### src/rtl/uart_pkg.sv
// Shared UART definitions for the transmit and receive paths.
// Latency: n/a (types and constants only).
// Backpressure: n/a.
package uart_pkg;

  localparam int UART_DATA_WIDTH = 8;

  localparam logic PAR_EVEN = 1'b0;
  localparam logic PAR_ODD  = 1'b1;

  typedef enum logic [2:0] {
    IDLE,
    START,
    DATA,
    PARITY,
    STOP
  } state_t;

endpackage

### src/rtl/uart_tx_frame_if.sv
// Host-side byte request bundle plus the serial line and busy flag.
// Latency: n/a (wiring only).
// Backpressure: host must hold off while busy; requests during busy are dropped.
interface uart_tx_frame_if #(
  parameter int DATA_WIDTH = uart_pkg::UART_DATA_WIDTH
);

  logic [DATA_WIDTH-1:0] p_data;
  logic                  data_valid;
  logic                  par_en;
  logic                  par_typ;
  logic                  tx_out;
  logic                  busy;

  modport master (
    output p_data,
    output data_valid,
    output par_en,
    output par_typ,
    input  tx_out,
    input  busy
  );

  modport slave (
    input  p_data,
    input  data_valid,
    input  par_en,
    input  par_typ,
    output tx_out,
    output busy
  );

endinterface

### src/rtl/uart_tx_serializer.sv
// Shift register and bit counter holding the data bits of one frame.
// Latency: load takes effect on the next edge; one shift per enabled edge.
// Backpressure: none; the controlling FSM decides when to load and shift.
module uart_tx_serializer #(
  parameter int DATA_WIDTH = 8
) (
  input  logic                  CLK,
  input  logic                  RST,
  input  logic                  i_load,
  input  logic                  i_shift,
  input  logic [DATA_WIDTH-1:0] i_data,
  output logic                  o_cur_bit,
  output logic                  o_next_bit,
  output logic                  o_ser_done
);

  localparam int CW = (DATA_WIDTH > 1) ? $clog2(DATA_WIDTH) : 1;

  logic [DATA_WIDTH-1:0] r_shift;
  logic [CW-1:0]         r_cnt;

  // Load clears the counter so it reads 0 on entry to DATA; shifting stops at the last bit, so it never wraps.
  always_ff @(posedge CLK) begin
    if (RST) begin
      r_shift <= '0;
      r_cnt   <= '0;
    end else if (i_load) begin
      r_shift <= i_data;
      r_cnt   <= '0;
    end else if (i_shift) begin
      r_shift <= r_shift >> 1;
      r_cnt   <= r_cnt + 1'b1;
    end
  end

  assign o_cur_bit  = r_shift[0];
  assign o_next_bit = r_shift[1];
  assign o_ser_done = (r_cnt == CW'(DATA_WIDTH - 1));

endmodule

### src/rtl/uart_tx_frame.sv
// UART transmitter: start bit, data LSB first, optional parity, stop bit.
// Latency: start bit appears the cycle after the accepting edge; one bit per clock.
// Backpressure: busy high for the whole frame; requests while busy are ignored.
module uart_tx_frame
  import uart_pkg::*;
#(
  parameter int DATA_WIDTH = UART_DATA_WIDTH
) (
  input  logic            CLK,
  input  logic            RST,
  uart_tx_frame_if.slave  bus
);

  state_t r_state;
  state_t w_state_nxt;
  logic   r_tx;
  logic   w_tx_nxt;
  logic   r_busy;
  logic   w_busy_nxt;
  logic   r_par_en;
  logic   r_par;
  logic   w_load;
  logic   w_shift;
  logic   w_cur_bit;
  logic   w_next_bit;
  logic   w_ser_done;

  uart_tx_serializer #(.DATA_WIDTH(DATA_WIDTH)) u_ser (
    .CLK        (CLK),
    .RST        (RST),
    .i_load     (w_load),
    .i_shift    (w_shift),
    .i_data     (bus.p_data),
    .o_cur_bit  (w_cur_bit),
    .o_next_bit (w_next_bit),
    .o_ser_done (w_ser_done)
  );

  // State plus registered line/busy; parity options are captured only at the accepting edge.
  always_ff @(posedge CLK) begin
    if (RST) begin
      r_state  <= IDLE;
      r_tx     <= 1'b1;
      r_busy   <= 1'b0;
      r_par_en <= 1'b0;
      r_par    <= 1'b0;
    end else begin
      r_state <= w_state_nxt;
      r_tx    <= w_tx_nxt;
      r_busy  <= w_busy_nxt;
      if (w_load) begin
        r_par_en <= bus.par_en;
        r_par    <= (^bus.p_data) ^ (bus.par_typ == PAR_ODD);
      end
    end
  end

  // Next state and the line value for the next cycle, so the outputs come straight from flops.
  always_comb begin
    w_state_nxt = r_state;
    w_tx_nxt    = 1'b1;
    w_busy_nxt  = 1'b1;
    w_load      = 1'b0;
    w_shift     = 1'b0;
    case (r_state)
      IDLE: begin
        w_busy_nxt = 1'b0;
        if (bus.data_valid) begin
          w_state_nxt = START;
          w_tx_nxt    = 1'b0;
          w_busy_nxt  = 1'b1;
          w_load      = 1'b1;
        end
      end
      START: begin
        w_state_nxt = DATA;
        w_tx_nxt    = w_cur_bit;
      end
      DATA: begin
        if (!w_ser_done) begin
          w_shift  = 1'b1;
          w_tx_nxt = w_next_bit;
        end else if (r_par_en) begin
          w_state_nxt = PARITY;
          w_tx_nxt    = r_par;
        end else begin
          w_state_nxt = STOP;
        end
      end
      PARITY: begin
        w_state_nxt = STOP;
      end
      STOP: begin
        w_state_nxt = IDLE;
        w_busy_nxt  = 1'b0;
      end
      default: begin
        w_state_nxt = IDLE;
        w_busy_nxt  = 1'b0;
      end
    endcase
  end

  assign bus.tx_out = r_tx;
  assign bus.busy   = r_busy;

endmodule

### src/flat_wrapper.sv
// flat-port wrapper written by rule: the top's interface ports become plain ports
module uart_tx_frame_flat import uart_pkg::*;
#(
  parameter int DATA_WIDTH = UART_DATA_WIDTH
)
  (CLK, RST, bus_p_data, bus_data_valid, bus_par_en, bus_par_typ, bus_tx_out, bus_busy);
  uart_tx_frame_if #(.DATA_WIDTH(DATA_WIDTH)) bus_i ();
  input  logic CLK;
  input  logic RST;
  input wire logic [$bits(bus_i.p_data)-1:0] bus_p_data;
  input wire logic [$bits(bus_i.data_valid)-1:0] bus_data_valid;
  input wire logic [$bits(bus_i.par_en)-1:0] bus_par_en;
  input wire logic [$bits(bus_i.par_typ)-1:0] bus_par_typ;
  output wire logic [$bits(bus_i.tx_out)-1:0] bus_tx_out;
  output wire logic [$bits(bus_i.busy)-1:0] bus_busy;
  assign bus_i.p_data = bus_p_data;
  assign bus_i.data_valid = bus_data_valid;
  assign bus_i.par_en = bus_par_en;
  assign bus_i.par_typ = bus_par_typ;
  assign bus_tx_out = bus_i.tx_out;
  assign bus_busy = bus_i.busy;
  uart_tx_frame #(.DATA_WIDTH(DATA_WIDTH)) u_core (.CLK(CLK), .RST(RST), .bus(bus_i));
endmodule
### config.mk
export PLATFORM = ihp-sg13g2
export DESIGN_NAME = uart_tx_frame_flat
export DESIGN_NICKNAME = d
export VERILOG_FILES = /design/src/rtl/uart_pkg.sv /design/src/rtl/uart_tx_frame_if.sv /design/src/rtl/uart_tx_serializer.sv /design/src/rtl/uart_tx_frame.sv /design/src/flat_wrapper.sv
export SDC_FILE = /design/constraint.sdc
export NUM_CORES = 1
export LEC_CHECK = 0
export ABC_AREA = 0
export BUFFER_PORTS_ARGS = -buffer_cell sg13g2_buf_2
export CORE_AREA = 18 18 81 84
export CTS_CLUSTER_SIZE = 4
export DETAILED_ROUTE_END_ITERATION = 8
export DIE_AREA = 0 0 99 102
export PLACE_DENSITY = 0.79
export SETUP_SLACK_MARGIN = 0.3
export SLEW_MARGIN = 20
export SYNTH_ARGS = -nofsm -noshare
export SYNTH_HDL_FRONTEND = slang
export SYNTH_SLANG_ARGS = --single-unit
### constraint.sdc
create_clock -name CLK -period 1.19 [get_ports CLK]
set_clock_uncertainty 0.2 [all_clocks]
set_input_delay 0.2975 -clock CLK [delete_from_list [all_inputs] [get_ports CLK]]
set_output_delay 0.2975 -clock CLK [all_outputs]
set_load 0.01 [all_outputs]
==> reports/qor.txt, run 1 <==
Post-route DRC: 0
clock sink count: 18
tap cells: 0
final setup vio count: 0
Inserted Diodes: 0
busiest grt layer: Metal2
Leakage: 0.108 uW
CP startpoint: u_core.r_state[2]
Antenna Nets Post-Route: 0
total gr overflow: 0
Area contributors post-synth: dfrbpq_1 47%, mux2_1 6.8%, nor2_1 6.2%, xnor2_1 5.5%, nor3_2 5.3%
Peak VDD IR: 4.57 mV
Initial DRC Count: 50
num rows: 17
Peak Freq: 912 MHz
grt Metal2 use: 0.143
Worst Path Required: 1.06 ns
actual slew at the worst max-slew pin: 0.166 ns
Crit Path Category: flip-flop to flip-flop
Die Span Y: 102 um
Worst-Skew Late Latency: 0.19 ns
Worst Hold Path Cells: 3
number of antenna violations at the first check in global routing: 0
port bufs: 14
GRT Metal3 Usage: 0.0673
Synth cell types: 25
largest net degree at the start of global routing: 9
vias in the first global route: 920
pre-CTS WS: -0.0632 ns
CTS tree: done
WL per Instance: 19.0 um
Psw: 262 uW
synthesis-to-layout area growth: 32.3%
synthesized area per cell: 17.1 um^2
Initial Util: 0.464
r2r worst-path depth: 6
worst relative slew slack: 0.934
Switching Fraction: 0.196
worst hold path class: input pin to flip-flop
Via Count: 874
hold_sp: bus_par_en
run status: finished, final reports clean
Yosys reg bits: 18
Slew Viols, Final: 0
cell count after synthesis: 109
fin crit share: 0.921
nets: 185
CP top delay family: simple AND/OR/NAND/NOR gates
nature of the critical path startpoint: flip-flop
Ports: 15
largest area contributor in the synthesized netlist: dfrbpq_1
vias per inst: 5.08
GR Util Metal4: 0
final worst slack: 0.0937 ns
CTS Root Cell: buf_2
Slowest-stage cell, CP: dfrbpq_2
critical path depth: 6
post-synthesis sequential area ratio: 0.474
crit path capture type: flip-flop
synthesized area: 1860 um^2
Seq pwr share: 0.664
synth warn: 1
slowest stage delay, CP: 0.20 ns
Reg-to-Reg Start: u_core.r_state[2]
CTS Buffer Depth: 2
total core area: 4010 um^2
max-fanout violation count: 0
maxcap violations: 0
layout cell share with drive strength beyond 1: 0.360
CP Buf/Inv Count: 1
critical path's most frequent cell: nor2_2
Hold Buf Count CTS: 0
Clk pin slew, worst setup/hold paths: 0.05 ns
top-area cell type share of the netlist area: 0.474
Cell Pwr Density: 543 nW/um^2
GPL Wtd Cong: 0.502
routed wire length: 3.26 mm
gr usage total: 0.0506
Fillers: 222
combinational share of power: 0.173
Pre-antenna DRT Iters: 4
H-tree levels: 2
Critical Path, Cell by Cell: nor2_2, nand3_1, buf_2, mux2_1, nor2_2, nor3_2
clock share of power: 0.163
DP HPWL: 2.33 mm
CP arrival: 0.96 ns
Die X: 99 um
first-pass GRT wire length: 5.51 mm
Tmin final: 1.10 ns
RSZ-0062 raised after global routing: yes
crit path max fanout: 5
setup_tns: 0 ns
final hold violations: 0
internal power: 1080 uW
CTS buffer count: 5
die area: 10100 um^2
## layout make-up
class                           count  area (um^2)  share of cell area
Timing Repair Buffer               44          390               0.158
Inverter                            1         5.44             0.00221
Clock inverter                      2         10.9             0.00442
Tie cell                           18          131              0.0531
Sequential cell                    18          893               0.363
Multi-Input combinational cell     84          987               0.401
Clock buffer                        5         45.4              0.0184
## registers in the layout, indices dropped and copies added (netlist names)
name and count:
u_core.bus.busy 1, u_core.r_state 3, u_core.u_ser.r_shift 8, u_core.r_par 1, u_core.u_ser.r_cnt 3, u_core.r_par_en 1
u_core.bus.tx_out 1
## what timing repair did
item,4_1_cts,5_1_grt
gates resized for setup,13,6
setup buffers,12,3
endpoints found under the setup margin,19,19
pin swaps,9,7
## synthesized netlist by cell type
master and instances:
and2_1 4, buf_8 1, or4_1 1, nand3_1 4
a221oi_1 1, xnor2_1 7, nor2_1 16, nor4_1 2
nand2_1 6, dfrbpq_1 18, nor3_1 5, nor2_2 7
nor2b_1 5, a21oi_1 4, and4_1 1, nor3_2 6
buf_1 3, nand3b_1 1, nand2b_1 3, inv_1 1
buf_4 1, a21o_1 1, mux2_1 7, tiehi 1
o21ai_1 3
## power by group through the flow
stage / Combinational [uW] / Sequential (uW) / Clock [uW]
after floorplan: 150 / 897 / 0
after global placement: 190 / 900 / 0
after detailed placement: 196 / 901 / 0
after CTS: 220 / 887 / 226
after global routing: 255 / 890 / 253
final: 231 / 888 / 218
## path summary, 6_finish.rpt
kind,to,slack (ns)
setup reg to reg,u_core.u_ser.r_shift[0],0.09
hold reg to reg,u_core.u_ser.r_shift[7],0.13
setup / recovery,u_core.u_ser.r_shift[0],0.09
hold / removal,u_core.r_par_en,0.08
## metal layers
layer	wire length [um]	up-vias	part of all wire
Metal1	-	488	-
Metal2	1980	370	0.61
Metal3	1220	16	0.37
Metal4	55	0	0.017
Metal5	0	-	0
## cells by family (layout without fill, tap and decap cells)
logic type | after synthesis | count (layout) | synth area share
xor gates and xnor gates | 7 | 7 | 0.0546
buffers and inverters | 6 | 52 | 0.0351
other | 1 | 18 | 0.00390
AOI/OAI and AO/OA | 9 | 9 | 0.0487
and+or+nand+nor | 61 | 61 | 0.316
DFF | 18 | 18 | 0.474
muxes | 7 | 7 | 0.0682
## layout by cell type (no fill, tap or decap), types with 3 or more instances in the layout
master / synthesis / layout
nor2_2: 7 / 9
nor2b_1: 5 / 4
nand2_2: 0 / 3
buf_1: 3 / 21
nor3_2: 6 / 9
nand3_1: 4 / 4
buf_2: 0 / 26
xnor2_1: 7 / 7
mux2_1: 7 / 7
nor2_1: 16 / 14
inv_1: 1 / 3
nand2_1: 6 / 3
o21ai_1: 3 / 3
dfrbpq_2: 0 / 6
nand2b_1: 3 / 3
dfrbpq_1: 18 / 12
tiehi: 1 / 18
## worst register-to-register path: cells and delay by family (launching register included)
kind                   cells  stage delay, ns
AND/OR/NAND/NOR            4            0.28
buffers and inverters      1            0.13
multiplexers               1            0.15
flip-flops                 1            0.20
## metrics by stage
step | hold WS (ns) | area [um^2] | cells | power, uW | utilization
floorplan | 0.0790 | 2080 | 126 | 1050 | -
global placement | 0.0983 | 2220 | 150 | 1090 | 0.553
detailed placement | 0.107 | 2220 | 150 | 1100 | 0.553
CTS | 0.0719 | 2410 | 169 | 1330 | 0.601
global route | 0.0606 | 2460 | 172 | 1400 | 0.614
finish | 0.0817 | 2460 | 172 | 1340 | 0.614
(Power assumes the default switching activity.)
==> inputs of run 2 (changes only) <==
--- a/config.mk
+++ b/config.mk
@@ -11,7 +11,7 @@
 export CTS_CLUSTER_SIZE = 4
 export DETAILED_ROUTE_END_ITERATION = 8
 export DIE_AREA = 0 0 99 102
-export PLACE_DENSITY = 0.79
+export PLACE_DENSITY = 0.73
 export SETUP_SLACK_MARGIN = 0.3
 export SLEW_MARGIN = 20
 export SYNTH_ARGS = -nofsm -noshare
==> run 2 against run 1 <==
Worst hold slack worse by 0.012 ns. Final cell count is 1.2% lower. Sequential share of layout area is 0.13 points higher. Clock power is 5% higher. Cell area is 0.37% lower. Critical path type unchanged. Sequential cell count stayed put. Critical path depth stayed put. Fmax is 2.8% lower. Largest cell class unchanged. Clock-buffer cell count stayed put.
==> reports/qor.txt, run 2 (synthesis gave the netlist of run 1 again) <==
Initial DRC Count: 48 (was 50)
Worst-Skew Late Latency: 0.19 ns (about the same)
CTS buffer count: 5 (unchanged)
nature of the critical path startpoint: flip-flop (unchanged)
worst hold path class: input pin to flip-flop (unchanged)
number of antenna violations at the first check in global routing: 0 (unchanged)
most common cell after layout, fill and taps aside: buf_2 (unchanged)
Slowest-stage cell, CP: dfrbpq_2 (unchanged)
Cell Pwr Density: 548 nW/um^2 (was 543 nW/um^2)
critical path depth: 6 (unchanged)
CTS Buffer Depth: 2 (unchanged)
crit path capture type: flip-flop (unchanged)
Overall Power: 1340 uW (about the same)
Tmin final: 1.13 ns (was 1.10 ns)
r2r worst-path depth: 6 (unchanged)
Worst Path Required: 1.08 ns (was 1.06 ns)
Pre-antenna DRT Iters: 2 (was 4)
gr usage total: 0.0494 (was 0.0506)
Die Span Y: 102 um (unchanged)
H-tree levels: 2 (unchanged)
Worst Hold Path Cells: 3 (unchanged)
Ports: 15 (unchanged)
CP Buf/Inv Count: 1 (unchanged)
Fillers: 215 (was 222)
total core area: 4010 um^2 (unchanged)
GPL Wtd Cong: 0.489 (was 0.502)
actual slew at the worst max-slew pin: 0.117 ns (was 0.166 ns)
pre-CTS WS: -0.0561 ns (was -0.0632 ns)
final worst slack: 0.0621 ns (was 0.0937 ns)
WL per Instance: 19.2 um (was 19.0 um)
total gr overflow: 0 (unchanged)
die area: 10100 um^2 (unchanged)
Min Hold Slack: 0.0694 ns (was 0.0817 ns)
final setup vio count: 0 (unchanged)
fin crit share: 0.948 (was 0.921)
layout cell share with drive strength beyond 1: 0.359 (was 0.360)
Peak VDD IR: 3.98 mV (was 4.57 mV)
run status: finished, final reports clean (unchanged)
Leakage: 0.111 uW (was 0.108 uW)
vias per inst: 5.04 (was 5.08)
Crit Path Category: flip-flop to flip-flop (unchanged)
port bufs: 14 (unchanged)
synthesis-to-layout area growth: 31.8% (was 32.3%)
Antenna Nets Post-Route: 0 (unchanged)
CP top delay family: simple AND/OR/NAND/NOR gates (unchanged)
CTS Root Cell: buf_2 (unchanged)
DP HPWL: 2.33 mm (about the same)
maxcap violations: 0 (unchanged)
max-fanout violation count: 0 (unchanged)
Post-route DRC: 0 (unchanged)
crit path max fanout: 5 (unchanged)
clock sink count: 18 (unchanged)
CTS tree: done (unchanged)
Slew Viols, Final: 0 (unchanged)
tap cells: 0 (unchanged)
top flop regs: u_core.u_ser.r_shift (8), u_core.r_state (3), u_core.u_ser.r_cnt (3) (unchanged)
RSZ-0062 raised after global routing: yes (unchanged)
Inserted Diodes: 0 (unchanged)
worst relative slew slack: 0.953 (was 0.934)
Initial Util: 0.464 (unchanged)
num rows: 17 (unchanged)
max FFs per register: 8 (unchanged)
Clk pin slew, worst setup/hold paths: 0.06 ns (was 0.05 ns)
Hold Buf Count CTS: 0 (unchanged)
Via Count: 856 (was 874)
first-pass GRT wire length: 5.23 mm (was 5.51 mm)
largest net degree at the start of global routing: 9 (unchanged)
Die X: 99 um (unchanged)
nets: 183 (was 185)
vias in the first global route: 871 (was 920)
critical path's most frequent cell: nand3_1 (was nor2_2)
routed wire length: 3.26 mm (about the same)
CP arrival: 1.02 ns (was 0.96 ns)
Critical Path, Cell by Cell: nand3_1, nand3_1, buf_2, mux2_1, nor2_2, nor3_2 (was nor2_2, nand3_1, buf_2, mux2_1, nor2_2, nor3_2)
commonest non-fill, non-tap cells in the layout: 25 x buf_2, 18 x buf_1, 18 x tiehi (was 26 x buf_2, 21 x buf_1, 18 x tiehi)
slowest stage delay, CP: 0.20 ns (about the same)
Largest Register: u_core.u_ser.r_shift (unchanged)
setup_tns: 0 ns (unchanged)
final hold violations: 0 (unchanged)
Peak Freq: 887 MHz (was 912 MHz)
## run 2: metrics by stage
stage | instance area [um^2] | util | instances
after floorplan | 2080 | - | 126
final | 2450 | 0.612 | 170
after detailed placement | 2240 | 0.557 | 151
after global placement | 2240 | 0.557 | 151
after global routing | 2450 | 0.612 | 170
after CTS | 2440 | 0.608 | 168
## run 2: layout make-up
| cell class | count | area [um^2] | area share |
|---|---|---|---|
| Clock buffer | 5 | 45.4 | 0.0185 |
| Clock inverter | 2 | 10.9 | 0.00444 |
| Multi-Input combinational cell | 84 | 971 | 0.396 |
| Tie cell | 18 | 131 | 0.0533 |
| Sequential cell | 18 | 893 | 0.364 |
| Timing Repair Buffer | 42 | 397 | 0.162 |
| Inverter | 1 | 5.44 | 0.00222 |
## run 2: timing repair
item | CTS | global route
hold endpoints to repair | 0 | 0
cloned | 0 | 0
pin swaps | 9 | 9
setup buffers | 10 | 2
resized for setup | 17 | 1
endpoints found under the setup margin | 19 | 19
## run 2: path summary, 6_finish.rpt
| kind | from | to | slack (ns) |
|---|---|---|---|
| setup / recovery | u_core.u_ser.r_cnt[2] | u_core.u_ser.r_shift[3] | 0.06 |
| hold reg to reg | u_core.u_ser.r_shift[7] | u_core.u_ser.r_shift[7] | 0.11 |
| hold / removal | bus_par_en | u_core.r_par_en | 0.07 |
| setup reg to reg | u_core.u_ser.r_cnt[2] | u_core.u_ser.r_shift[3] | 0.06 |
## run 2: per-layer routing
layer	wire length, um	global-route usage
Metal5	0	0
Metal4	19	0
Metal3	1270	0.0743
Metal2	1970	0.129
## run 2: power by group
group          switching (uW)  internal [uW]
Clock                     140           88.7
Sequential               17.2            870
Combinational             111            117
Total                     268           1080
## run 2: tightest hold or removal path, cell delays in order
cell and delay (ns):
buf_2 0.06, nand2_2 0.03, a21oi_1 0.04
